===== config.mk =====
export PLATFORM = ihp-sg13g2
export DESIGN_NAME = vedic_mac_8x8
export DESIGN_NICKNAME = d
export VERILOG_FILES = /design/src/rtl/vedic_mac_pkg.sv /design/src/rtl/multiplier_16bit_8by8.sv /design/src/rtl/vedic_mac_acc.sv /design/src/rtl/vedic_mac_8x8.sv
export SDC_FILE = /design/constraint.sdc
export NUM_CORES = 1
export LEC_CHECK = 0
export ABC_CLOCK_PERIOD_IN_PS = 4600
export BUFFER_PORTS_ARGS = -buffer_cell sg13g2_buf_2
export CELL_PAD_IN_SITES_DETAIL_PLACEMENT = 1
export CELL_PAD_IN_SITES_GLOBAL_PLACEMENT = 1
export CORE_MARGIN = 17
export CORE_UTILIZATION = 45
export DETAILED_ROUTE_END_ITERATION = 12
export GPL_TIMING_DRIVEN = 0
export PLACE_DENSITY_LB_ADDON = 0.1
export SLEW_MARGIN = 30
export SYNTH_ARGS = -nofsm -noshare
export SYNTH_HDL_FRONTEND = slang
export SYNTH_SLANG_ARGS = --single-unit

===== constraint.sdc =====
create_clock -name clk -period 4.6 [get_ports clk]
set_clock_uncertainty 0.05 [all_clocks]
set_input_delay 1.15 -clock clk [delete_from_list [all_inputs] [get_ports clk]]
set_output_delay 1.15 -clock clk [all_outputs]
set_load 0.005 [all_outputs]

===== src/rtl/vedic_mac_pkg.sv =====
// Shared definitions for the Vedic multiply-accumulate stage.
// Latency: none (types and constants only).
// Backpressure: not applicable.
package vedic_mac_pkg;

  localparam int OPND_W = 8;   // operand width
  localparam int PROD_W = 16;  // full product width of an 8x8 multiply

  // Control FSM encoding
  typedef enum logic [1:0] {
    IDLE  = 2'd0,
    RUN   = 2'd1,
    DRAIN = 2'd2,
    DONE  = 2'd3
  } state_t;

endpackage


===== src/rtl/multiplier_16bit_8by8.sv =====
// Combinational unsigned 8x8 Vedic (Urdhva Tiryagbhyam) multiplier, 16-bit product.
// Latency: 0 cycles (purely combinational).
// Backpressure: none; the product follows a/b continuously.
// Ports: a, b - 8-bit unsigned operands; prod - 16-bit product.
module multiplier_16bit_8by8 (
  input  logic [7:0]  a,
  input  logic [7:0]  b,
  output logic [15:0] prod
);

  // 2x2 leaf: vertical terms on the ends, crosswise sum in the middle.
  function automatic logic [3:0] vm2(input logic [1:0] x, input logic [1:0] y);
    logic [3:0] r;
    logic       c;
    r[0]       = x[0] & y[0];
    {c, r[1]}  = {1'b0, x[1] & y[0]} + {1'b0, x[0] & y[1]};
    {r[3], r[2]} = {1'b0, x[1] & y[1]} + {1'b0, c};
    return r;
  endfunction

  // 4x4 built from four 2x2 partial products.
  function automatic logic [7:0] vm4(input logic [3:0] x, input logic [3:0] y);
    logic [3:0] ll, lh, hl, hh;
    ll = vm2(x[1:0], y[1:0]);
    lh = vm2(x[3:2], y[1:0]);
    hl = vm2(x[1:0], y[3:2]);
    hh = vm2(x[3:2], y[3:2]);
    return {4'b0, ll} + {2'b0, lh, 2'b0} + {2'b0, hl, 2'b0} + {hh, 4'b0};
  endfunction

  logic [7:0] p_ll, p_lh, p_hl, p_hh;

  always_comb begin
    p_ll = vm4(a[3:0], b[3:0]);
    p_lh = vm4(a[7:4], b[3:0]);
    p_hl = vm4(a[3:0], b[7:4]);
    p_hh = vm4(a[7:4], b[7:4]);
    prod = {8'b0, p_ll} + {4'b0, p_lh, 4'b0} + {4'b0, p_hl, 4'b0} + {p_hh, 8'b0};
  end

endmodule


===== src/rtl/vedic_mac_acc.sv =====
// Accumulator register with sticky overflow and wrap/saturate add.
// Latency: 1 cycle from add_en to updated acc/overflow.
// Backpressure: none; clr and add_en are applied every cycle they are high.
// Ports: clr - zero acc and overflow; add_en/prod - add the product this edge;
//        acc - running sum; overflow - sticky carry-out flag.
// Build option: VEDIC_MAC_SATURATE_EN clamps the sum to all-ones on carry-out.
module vedic_mac_acc
  import vedic_mac_pkg::*;
#(
  parameter int ACC_W = 24   // must be >= PROD_W
) (
  input  logic              clk,
  input  logic              rst_n,
  input  logic              clr,
  input  logic              add_en,
  input  logic [PROD_W-1:0] prod,
  output logic [ACC_W-1:0]  acc,
  output logic              overflow
);

  // One extra bit so the carry out of the top accumulator bit is visible.
  logic [ACC_W:0] sum;

  assign sum = {1'b0, acc} + {{(ACC_W + 1 - PROD_W){1'b0}}, prod};

  always_ff @(posedge clk or negedge rst_n) begin
    if (!rst_n) begin
      acc      <= '0;
      overflow <= 1'b0;
    end else if (clr) begin
      acc      <= '0;
      overflow <= 1'b0;
    end else if (add_en) begin
      overflow <= overflow | sum[ACC_W];
`ifdef VEDIC_MAC_SATURATE_EN
      // Once clamped at all-ones any non-zero add carries again, so the
      // value stays pinned without a separate hold flag.
      acc <= sum[ACC_W] ? '1 : sum[ACC_W-1:0];
`else
      acc <= sum[ACC_W-1:0];
`endif
    end
  end

endmodule


===== src/rtl/vedic_mac_8x8.sv =====
// Burst multiply-accumulate over a Vedic 8x8 multiplier: sums len products, returns one result.
// Latency: result valid 2 cycles after the last input transfer (1 cycle after start when len=0).
// Backpressure: in_ready only in RUN while pairs remain; result held in DONE until out_ready.
// Ports: start/len - burst request (IDLE only); in_valid/in_ready/a/b - operand stream;
//        out_valid/out_ready/acc_out/overflow - result handshake; busy - not IDLE.
// Build option: VEDIC_MAC_SATURATE_EN selects a saturating accumulator (default wraps).
module vedic_mac_8x8
  import vedic_mac_pkg::*;
#(
  parameter int ACC_W = 24,
  parameter int LEN_W = 8
) (
  input  logic              clk,
  input  logic              rst_n,
  input  logic              start,
  input  logic [LEN_W-1:0]  len,
  input  logic              in_valid,
  output logic              in_ready,
  input  logic [OPND_W-1:0] a,
  input  logic [OPND_W-1:0] b,
  output logic              out_valid,
  input  logic              out_ready,
  output logic [ACC_W-1:0]  acc_out,
  output logic              overflow,
  output logic              busy
);

  state_t             state;
  logic [LEN_W-1:0]   remain;
  logic [PROD_W-1:0]  mult_p;
  logic [PROD_W-1:0]  prod_q;
  logic               prod_v;
  logic               xfer;
  logic               clr;

  assign xfer = in_valid & in_ready;
  // Accumulator clears on the same edge that accepts a start.
  assign clr  = (state == IDLE) & start;

  multiplier_16bit_8by8 u_mult (
    .a    (a),
    .b    (b),
    .prod (mult_p)
  );

  // Control FSM, product pipe register and registered handshake outputs.
  always_ff @(posedge clk or negedge rst_n) begin
    if (!rst_n) begin
      state     <= IDLE;
      remain    <= '0;
      in_ready  <= 1'b0;
      out_valid <= 1'b0;
      busy      <= 1'b0;
      prod_q    <= '0;
      prod_v    <= 1'b0;
    end else begin
      prod_v <= xfer;
      if (xfer) begin
        prod_q <= mult_p;
      end

      case (state)
        IDLE: begin
          if (start) begin
            busy <= 1'b1;
            if (len != '0) begin
              remain   <= len;
              in_ready <= 1'b1;
              state    <= RUN;
            end else begin
              out_valid <= 1'b1;
              state     <= DONE;
            end
          end
        end

        RUN: begin
          if (xfer) begin
            remain <= remain - LEN_W'(1);
            // Last pair: stop accepting on the same edge so no extra transfer slips in.
            if (remain == LEN_W'(1)) begin
              in_ready <= 1'b0;
              state    <= DRAIN;
            end
          end
        end

        // The final product sitting in prod_q is added during this cycle.
        DRAIN: begin
          out_valid <= 1'b1;
          state     <= DONE;
        end

        DONE: begin
          if (out_ready) begin
            out_valid <= 1'b0;
            busy      <= 1'b0;
            state     <= IDLE;
          end
        end

        default: begin
          state <= IDLE;
        end
      endcase
    end
  end

  vedic_mac_acc #(
    .ACC_W (ACC_W)
  ) u_acc (
    .clk      (clk),
    .rst_n    (rst_n),
    .clr      (clr),
    .add_en   (prod_v),
    .prod     (prod_q),
    .acc      (acc_out),
    .overflow (overflow)
  );

endmodule


==> results.tsv, run 1 <==
metric	value	unit
rsz0062_at_grt	yes	
die_x	195	um
ios	57	
finalPower	2600	uW
internal-power	1660	uW
insertion_delay	180	ps
numPlacedInstances	1084	
wl	29.0	mm
synth_nets	1006	
netSwitchingPower	938	uW
slew_viol_final	0	
timing.final.crit_share	0.948	
fin_util	0.521	
die-area	37900	um^2
row_count	41	
final_layout_size_suffix_gt1_frac	0.101	
drcViolationCount	0	
synth.distinct_cells	36	
finalSetupViolations	0	
gr-total-overflow	0	
drt_iter0_markers	481	
synth_seq_area_share	0.232	
drv_fanout	0	
worst_setup_path_start_kind	input port	
outcome	complete, no violations	
nWellTaps	0	
grt_pass1_wl	45.8	mm
cap_violations	0	
worstMarginPinSlew	362	ps
antenna_cells	0	
critPathMaxStageDelay	250	ps
endpoint_kind	register	
dp_hpwl	24.1	mm
cts_root_buffer	buf_8	
crit_buf_inv	6	
cts_buffers	9	
cp_common_cell	a221oi_1	
finish.instance_area	13000	um^2
timing.fmax	229	MHz
hold_class	register to register	
drtPass1Iterations	4	
initial_utilization	0.467	
ys.flop_type	dfrbpq_1	
grt_use_total	0.100	
chipHeight	195	um
powerDensity	201	nW/um^2
synth.mux.area_fraction	0.0109	
synthTopCellsByArea	dfrbpq_1, xnor2_1, nand2_1	
placed_cell_area	12500	um^2
final_cells	1115	
post_drt_via_cell_ratio	6.45	
synth_top_area_frac	0.232	
area_delta_synth_final	11.5	%
crit_slowest_cell	or4_1	
antenna_found_initial	0	
clock-sinks	55	
vias	7190	
layout.nets	1145	
cp.required	4610	ps
synthTopCellsByCount	nand2_1, o21ai_1, nor2_1, xnor2_1, a21oi_1	
grt_max_degree	9	
avgSynthCellArea	11.9	um^2
synthSimpleGateAreaFrac	0.346	
hold_viol_final	0	
core_area	24800	um^2
cp_max_fo	8	
relSlewSlack	0.856	
yosysWarnings	1	
yosys.area_share.xor_xnor	0.131	
io_buffers	50	
synth_seq_cells	55	
cp_cell_sequence	buf_2 > buf_4 > buf_1 > nor2b_1 > nand3_1 > a21oi_1 > nand3b_1 > buf_1 > nand3_1 > a21oi_2 > mux2_1 > a21o_2 > xnor2_1 > a221oi_1 > buf_4 > or4_1 > a221oi_1 > buf_2 > o21ai_1 > a221oi_1 > xnor2_1 > o21ai_1	
netlist_instances	977	
place.gp.congestion	0.516	
synth_most_common_cell	nand2_1	
cts_tree	built	
peakVddDrop	0.00224	V
power.share.sequential	0.416	
clk_pin_slew	30	ps
clkPwrFrac	0.100	
ant_nets	0	
switching_share	0.360	
power.leakage	0.680	uW
crit_type	input port to register	
period_minus_slack	4360	ps
cts_max_path_buffers	2	
netlist_area	11600	um^2
cts-htree-levels	3	
pwr-share-comb	0.484	
synth_area_leader_cell	dfrbpq_1	
wire_per_inst	26.0	um
synth_compound_area_frac	0.210	
synth_comb_area_leader	simple AND/OR/NAND/NOR gates	
grt_pass1_vias	7165	
arrival	4370	ps
finalHoldWorstSlack	237	ps
cp_top_family	compound AO/OA/AOI/OAI gates	
worst register-to-register path: cells and delay by family, from the launching register on:
| family | cells | stage delay [ps] |
|---|---|---|
| flops | 1 | 210 |
| compound gates | 11 | 1650 |
| buf+inv | 1 | 90 |
| xor+xnor | 1 | 100 |
| simple gates | 5 | 520 |
layout by cell type (no fill, tap or decap), drive strengths merged, types with 29 or more instances in the layout:
| cell | Yosys | final |
|---|---|---|
| xnor2 | 72 | 72 |
| nor3 | 32 | 32 |
| inv | 40 | 41 |
| nor2 | 95 | 95 |
| xor2 | 33 | 33 |
| o21ai | 99 | 99 |
| buf | 73 | 210 |
| nand2 | 136 | 136 |
| and2 | 35 | 35 |
| nand3 | 35 | 35 |
| nor2b | 29 | 29 |
| dfrbpq | 55 | 55 |
| a21oi | 67 | 67 |
routing by layer:
layer / vias to the layer above / share of wire / track usage / wire length, um
Metal3: 161 / 0.42 / 0.149 / 12100
Metal5: - / 0 / 0 / 0
Metal2: 3364 / 0.54 / 0.262 / 15700
Metal1: 3663 / - / - / -
Metal4: 2 / 0.040 / 0.00232 / 1160
cell type report:
class	instances	area (um^2)
Fill cell	1943	11900
Multi-Input combinational cell	809	8130
Sequential cell	55	2690
Timing Repair Buffer	128	1100
Buffer	73	593
Inverter	40	218
Clock buffer	9	212
Clock inverter	1	5.44
metrics by stage:
| step | setup slack [ps] | TNS [ps] |
|---|---|---|
| 3_3_place_gp | 61.0 | 0 |
| 3_5_place_dp | -398 | -1740 |
| 2_1_floorplan | 734 | 0 |
| 6_report | 240 | 0 |
| 5_1_grt | -14.9 | -14.9 |
| 4_1_cts | 38.0 | 0 |
worst paths after layout:
kind | depth (start not counted) | to | slack, ps | start
hold reg to reg | 2 | u_acc.overflow$_DFFE_PN0P_ | 240 | u_acc.overflow$_DFFE_PN0P_
min in group asynchronous | 3 | u_acc.acc[1]$_DFFE_PN0P_ | 1400 | rst_n
setup / recovery | 22 | prod_q[14]$_DFFE_PN0P_ | 240 | a[0]
setup reg to reg | 18 | u_acc.acc[23]$_DFFE_PN0P_ | 1850 | u_acc.acc[0]$_DFFE_PN0P_
max in group asynchronous | 5 | prod_q[14]$_DFFE_PN0P_ | 2530 | rst_n
hold / removal | 2 | u_acc.overflow$_DFFE_PN0P_ | 240 | u_acc.overflow$_DFFE_PN0P_
logic make-up (layout without fill, tap and decap cells):
family,after synthesis,in the layout
compound gates,237,237
buf+inv,113,251
simple gates,460,460
flops,55,55
mux,7,7
xor+xnor,105,105
flip-flops by register name (all words and copies together), names as in the netlist:
name and cells:
busy 1, u_acc.acc 24, u_acc.overflow 1, prod_q 16, remain 8, state 2
in_ready 1, prod_v 1, out_valid 1
power groups by stage:
stage / Clock, uW / Combinational, uW / Sequential, uW
after floorplan: 0 / 883 / 1060
after global placement: 0 / 1150 / 1090
after detailed placement: 0 / 1220 / 1090
after CTS: 265 / 1240 / 1090
after global routing: 281 / 1400 / 1110
final: 259 / 1260 / 1080
timing repair:
item | 4_1_cts | 5_1_grt
gates resized for setup | 3 | 12
setup endpoints to repair | 4 | 5
hold buffers | 0 | 0
setup buffers | 5 | 16
pin swaps | 6 | 19
(Power assumes the default switching activity.)
==> run 2: changes to the inputs <==
Settings changed: GPL_TIMING_DRIVEN 0 to unset.
==> run 2 against run 1 <==
Compared with the run above: critical path depth down 2; hold slack better by 14 ps; critical path type unchanged; flip-flop and latch count unchanged; utilization down 2.4 points; critical endpoint is now prod_q[12]$_DFFE_PN0P_; register-to-register slack about the same; setup slack better by 100 ps; non-clock buffer count down 63; die area unchanged; sequential power about the same.
==> results.tsv, run 2 (synthesis results as in run 1) <==
metric	value	unit	change
outcome	complete, no violations		
dp_hpwl	23.1	mm	-4.4%
cts_resized	0		-3
area_delta_synth_final	6.33	%	
tns	0	ps	unchanged
post_drt_via_cell_ratio	6.62		+2.6%
crit_type	input port to register		
chipHeight	195	um	unchanged
finalHoldWorstSlack	251	ps	+14.2 ps
antenna_cells	0		unchanged
timing.fmax	235	MHz	+2.3%
drv_fanout	0		unchanged
ff_latch_area	2690	um^2	unchanged
cts_buffers	9		unchanged
endpoint_kind	register		
top_regs	u_acc.acc (24), prod_q (16), remain (8)		
cap_violations	0		unchanged
drt_iter0_markers	501		+4.2%
grt_pass1_vias	6965		-2.8%
period_minus_slack	4260	ps	-100 ps
switching_share	0.361		+0.000423
clk_pin_slew	30	ps	about the same
timing.final.crit_share	0.926		-0.0217
fin_util	0.497		-0.0242
grt_pass1_wl	44.4	mm	-3.0%
nWellTaps	0		unchanged
initial_utilization	0.467		unchanged
clock-sinks	55		unchanged
place.gp.congestion	0.547		+6.1%
cp_cell_sequence	buf_2 > buf_1 > buf_1 > a21o_1 > nand3_1 > xor2_1 > a21oi_1 > nor3_1 > xnor2_1 > xnor2_1 > a221oi_1 > nor4_2 > a21oi_2 > nor2_1 > a221oi_1 > buf_2 > buf_1 > a221oi_1 > mux2_1 > nand2_1		
hold_viol_final	0		unchanged
wire_per_inst	26.2	um	+0.62%
die_x	195	um	unchanged
cts-htree-levels	3		unchanged
netSwitchingPower	915	uW	-2.5%
drtPass1Iterations	5		+1
final_cell_mix	nand2_1, o21ai_1, nor2_1		
top_register	u_acc.acc		
cp.required	4610	ps	about the same
pwr-share-comb	0.462		-0.022
cp_max_fo	8		unchanged
power.share.sequential	0.436		+0.020
worstMarginPinSlew	473	ps	+111 ps
drcViolationCount	0		unchanged
io_buffers	56		+12%
antenna_found_initial	0		unchanged
wl	27.5	mm	-5.1%
clkPwrFrac	0.102		+0.002
vias	6960		-3.2%
fillerInstances	1945		+0.10%
cts_tree	built		
ios	57		unchanged
arrival	4270	ps	-100 ps
layout.nets	1082		-5.5%
power.leakage	0.710	uW	+4.4%
finalSetupViolations	0		unchanged
rsz0062_at_grt	no		
crit_slowest_cell	xnor2_1		
largest_register_ffs	24		unchanged
critPathMaxStageDelay	290	ps	+40 ps
row_count	41		unchanged
gr-total-overflow	0		unchanged
grt_max_degree	9		unchanged
die-area	37900	um^2	unchanged
ant_nets	0		unchanged
multiInputGateArea	8110	um^2	-0.25%
insertion_delay	180	ps	about the same
internal-power	1620	uW	-2.7%
cts_max_path_buffers	2		unchanged
hold_class	register to register		
final_layout_size_suffix_gt1_frac	0.0798		-0.0215
worst_setup_path_start_kind	input port		
peakVddDrop	0.00220	V	-1.6%
cts_root_buffer	buf_8		
grt_use_total	0.0953		-0.00471
layout_commonest_cell	nand2_1		
finalPower	2540	uW	-2.6%
core_area	24800	um^2	unchanged
powerDensity	205	nW/um^2	+2.1%
relSlewSlack	0.811		-0.0441
slew_viol_final	0		unchanged
[run 2: power by group through the flow]
| stage | Sequential (uW) | Clock (uW) | Combinational (uW) |
|---|---|---|---|
| floorplan | 1060 | 0 | 883 |
| global placement | 1100 | 0 | 1110 |
| detailed placement | 1110 | 0 | 1170 |
| CTS | 1110 | 263 | 1170 |
| global route | 1130 | 280 | 1310 |
| finish | 1110 | 257 | 1170 |
[run 2: stage by stage]
step	std cells	worst slack [ps]	instance area (um^2)
floorplan	977	734	11600
global placement	1039	149	12100
detailed placement	1039	-17.2	12100
CTS	1049	174	12300
global route	1052	11.0	12300
finish	1052	340	12300
[run 2: worst paths after layout]
check	from	endpoint	slack, ps	depth (start not counted)
min in group asynchronous	rst_n	u_acc.acc[17]$_DFFE_PN0P_	1170	1
worst min register to register	busy$_DFFE_PN0P_	busy$_DFFE_PN0P_	250	2
worst max-delay path	a[1]	prod_q[12]$_DFFE_PN0P_	340	20
worst min-delay path	busy$_DFFE_PN0P_	busy$_DFFE_PN0P_	250	2
worst max register to register	u_acc.acc[0]$_DFFE_PN0P_	u_acc.acc[23]$_DFFE_PN0P_	1860	17
max in group asynchronous	rst_n	prod_q[11]$_DFFE_PN0P_	2780	3
[run 2: area by class of cell]
cell class | count | share of cell area
clock inverters | 1 | 0.000441
repair buffers | 138 | 0.0898
flip-flops and latches | 55 | 0.218
inverters | 40 | 0.0176
multi-input cells | 809 | 0.657
clock buffers | 9 | 0.0172
[run 2: critical path, delay by kind of cell]
family / cells / cell delay, ps
simple gates: 5 / 790
compound gates: 6 / 760
mux: 1 / 210
xor+xnor: 3 / 730
buf+inv: 5 / 640
[run 2: per-layer routing]
| layer | GRT usage | wire length [um] | vias up |
|---|---|---|---|
| Metal5 | 0 | 0 | - |
| Metal4 | 0.00417 | 995 | 0 |
| Metal3 | 0.134 | 11100 | 159 |
| Metal2 | 0.258 | 15400 | 3270 |
| Metal1 | - | - | 3531 |
[run 2: timing repair]
action                                 in CTS  in global routing
hold buffers                                0                  0
setup buffers                               0                  3
endpoints found under the hold margin       0                  0
setup endpoints to repair                   0                  4
==> run 3: changes to the inputs <==
Settings changed: ABC_CLOCK_PERIOD_IN_PS 4600 to 4400, SYNTH_HIERARCHICAL set to 1.
Clock period 4.6 ns to 4.4 ns, I/O delays scaled along.
==> run 3 against run 2 <==
Compared with the run above: register-to-register slack lost 120 ps; utilization shrank 2.2 points; sequential share of layout area grew 1.3 points; clock-buffer cell count is the same; combinational power is essentially flat.
==> results.tsv, run 3 <==
metric	value	unit	change
power.leakage	0.752	uW	+5.9%
ant_nets	0		unchanged
drv_fanout	0		unchanged
synthTopCellsByArea	dfrbpq_1, nand2_1, xnor2_1		
metal3_usage	0.129		-0.00458
grtUsagemetal2	0.235		-0.0234
post_drt_via_cell_ratio	6.55		-0.96%
outcome	complete, no violations		
clk_pin_slew	30	ps	about the same
grt_max_degree	9		unchanged
netlist_instances	885		-9.4%
relSlewSlack	0.801		-0.0109
synth_seq_cells	55		unchanged
cts_root_buffer	buf_8		
synthTopCellsByCount	nand2_1, nor2_1, o21ai_1, a21oi_1		
dp_hpwl	20.2	mm	-13%
synth.distinct_cells	44		+22%
critPathMaxStageDelay	290	ps	about the same
yosysWarnings	5		+4
timing.fmax	253	MHz	
crit_slowest_cell	xnor2_1		
hold_viol_final	0		unchanged
cp_cell_sequence	buf_2 > buf_1 > buf_1 > nand2b_2 > o21ai_1 > a22oi_1 > xnor2_1 > xnor2_1 > xnor2_1 > xnor2_1 > xnor2_1 > a221oi_1 > a221oi_1 > a221oi_1 > or2_1 > a221oi_1 > or2_1 > mux2_1		
fillerInstances	1872		-3.8%
cts_tree	built		
synth_area_leader_cell	dfrbpq_1		
worstMarginPinSlew	500	ps	+27.3 ps
peakVddDrop	0.00302	V	+37%
rsz0062_at_grt	no		
wl	24.6	mm	-11%
final_layout_size_suffix_gt1_frac	0.103		+0.0227
place.gp.congestion	0.514		-6.0%
synth_nets	914		-9.1%
cp_top_family	XOR/XNOR gates		
cp_common_cell	xnor2_1		
avgSynthCellArea	12.8	um^2	+7.9%
core_area	24500	um^2	-1.2%
period_minus_slack	3950	ps	
grt_use_total	0.0885		-0.00678
holdBufCountCts	0		unchanged
synth_most_common_cell	nand2_1		
antenna_found_initial	0		unchanged
io_buffers	56		unchanged
top_register	u_acc/acc		
initial_utilization	0.462		-0.00498
use_metal4	0.00143		-0.00274
cts-htree-levels	3		unchanged
cts_max_path_buffers	2		unchanged
layout.nets	986		-8.9%
wire_per_inst	25.7	um	-1.9%
ys.flop_type	dfrbpq_1		
die-area	37200	um^2	-1.9%
antenna_cells	0		unchanged
layout_commonest_cell	nand2_1		
vias	6264		-10%
cp_max_fo	8		unchanged
drcViolationCount	0		unchanged
largest_register_ffs	24		unchanged
timing.final.crit_share	0.898		
area_delta_synth_final	2.80	%	
finalSetupViolations	0		unchanged
arrival	3960	ps	-310 ps
busiest_layer	Metal2		
worst_setup_path_start_kind	input port		
final_cell_mix	nand2_1, nor2_1, o21ai_1		
clock-sinks	55		unchanged
powerDensity	219	nW/um^2	+6.4%
hold_class	register to register		
grt_pass1_vias	6281		-9.8%
cp.required	4410	ps	-200 ps
synth_seq_area_share	0.237		+0.00534
grt_pass1_wl	39.8	mm	-10%
drt_iter0_markers	380		-24%
gr-total-overflow	0		unchanged
endpoint_kind	register		
cts_setup_buffers	0		unchanged
netlist_area	11400	um^2	-2.2%
finalPower	2550	uW	+0.59%
cap_violations	0		unchanged
nWellTaps	0		unchanged
placed_cell_area	11500	um^2	-5.4%
insertion_delay	180	ps	about the same
tns	0	ps	unchanged
crit_type	input port to register		
crit_buf_inv	3		-2
fin_util	0.475		-0.0216
chipHeight	193	um	-0.93%
row_count	41		unchanged
cts_buffers	9		unchanged
cts_resized	0		unchanged
die_x	193	um	-0.93%
slew_viol_final	0		unchanged
drtPass1Iterations	4		-1
top_regs	u_acc/acc (24), prod_q (16), remain (8)		
ios	57		unchanged
synth_top_area_frac	0.237		+0.00534
finish.instance_area	11700	um^2	-5.5%
run 3: cell types whose count changed after synthesis, moves of 11 or more:
| cell | delta |
|---|---|
| nor2b_1 | -14 |
| xnor2_1 | -17 |
| nand3_1 | -11 |
| mux2_1 | +17 |
| buf_8 | +15 |
| buf_1 | -38 |
| nand2_1 | -25 |
| o21ai_1 | -19 |
run 3: final timing paths:
check | from | cells after the start | end | slack (ps)
worst max-delay path | a[0] | 18 | prod_q[15]$_DFFE_PN0P_ | 450
worst min-delay path | u_acc/overflow$_DFFE_PN0P_ | 2 | u_acc/overflow$_DFFE_PN0P_ | 240
worst max register to register | prod_q[0]$_DFFE_PN0P_ | 10 | u_acc/acc[23]$_DFFE_PN0P_ | 1740
worst min register to register | u_acc/overflow$_DFFE_PN0P_ | 2 | u_acc/overflow$_DFFE_PN0P_ | 240
max in group asynchronous | rst_n | 4 | state[1]$_DFFE_PN0P_ | 2420
min in group asynchronous | rst_n | 1 | u_acc/acc[19]$_DFFE_PN0P_ | 1090
run 3: cell families after synthesis:
logic type                after synthesis  share of synthesized area
AOI/OAI and AO/OA                     212                      0.191
DFF                                    55                      0.237
xor gates and xnor gates               97                      0.124
buffers and inverters                  97                     0.0953
and+or+nand+nor                       399                      0.312
muxes                                  25                     0.0401
run 3: cell type report:
type                    instances  area [um^2]  area share
clock buffers                   9          212      0.0182
inverters                      42          232      0.0199
repair buffers                116          949      0.0813
flip-flops and latches         55         2690       0.231
multi-input cells             733         7580       0.649
clock inverters                 1         5.44    0.000466
run 3: metrics by stage:
| step | setup slack (ps) | std cells | hold slack, ps |
|---|---|---|---|
| 3_5_place_dp | 257 | 946 | 228 |
| 4_1_cts | 442 | 956 | 237 |
| 6_report | 449 | 956 | 241 |
| 2_1_floorplan | 796 | 885 | 219 |
| 5_1_grt | 123 | 956 | 254 |
| 3_3_place_gp | 382 | 946 | 223 |
run 3: worst min-delay path: stages, from the launching register on:
cell,delay [ps]
dfrbpq_1,170
a21oi_1,50
nor2_1,30
run 3: where the power goes:
part | internal [uW] | switching, uW
clock | 151 | 115
combinational | 548 | 617
sequential | 953 | 166
total | 1650 | 897
run 3: layer usage:
layer   wire (um)  up-vias
Metal1          -     3230
Metal2      13800     2926
Metal3      10200      106
Metal4        530        2
Metal5          9        -
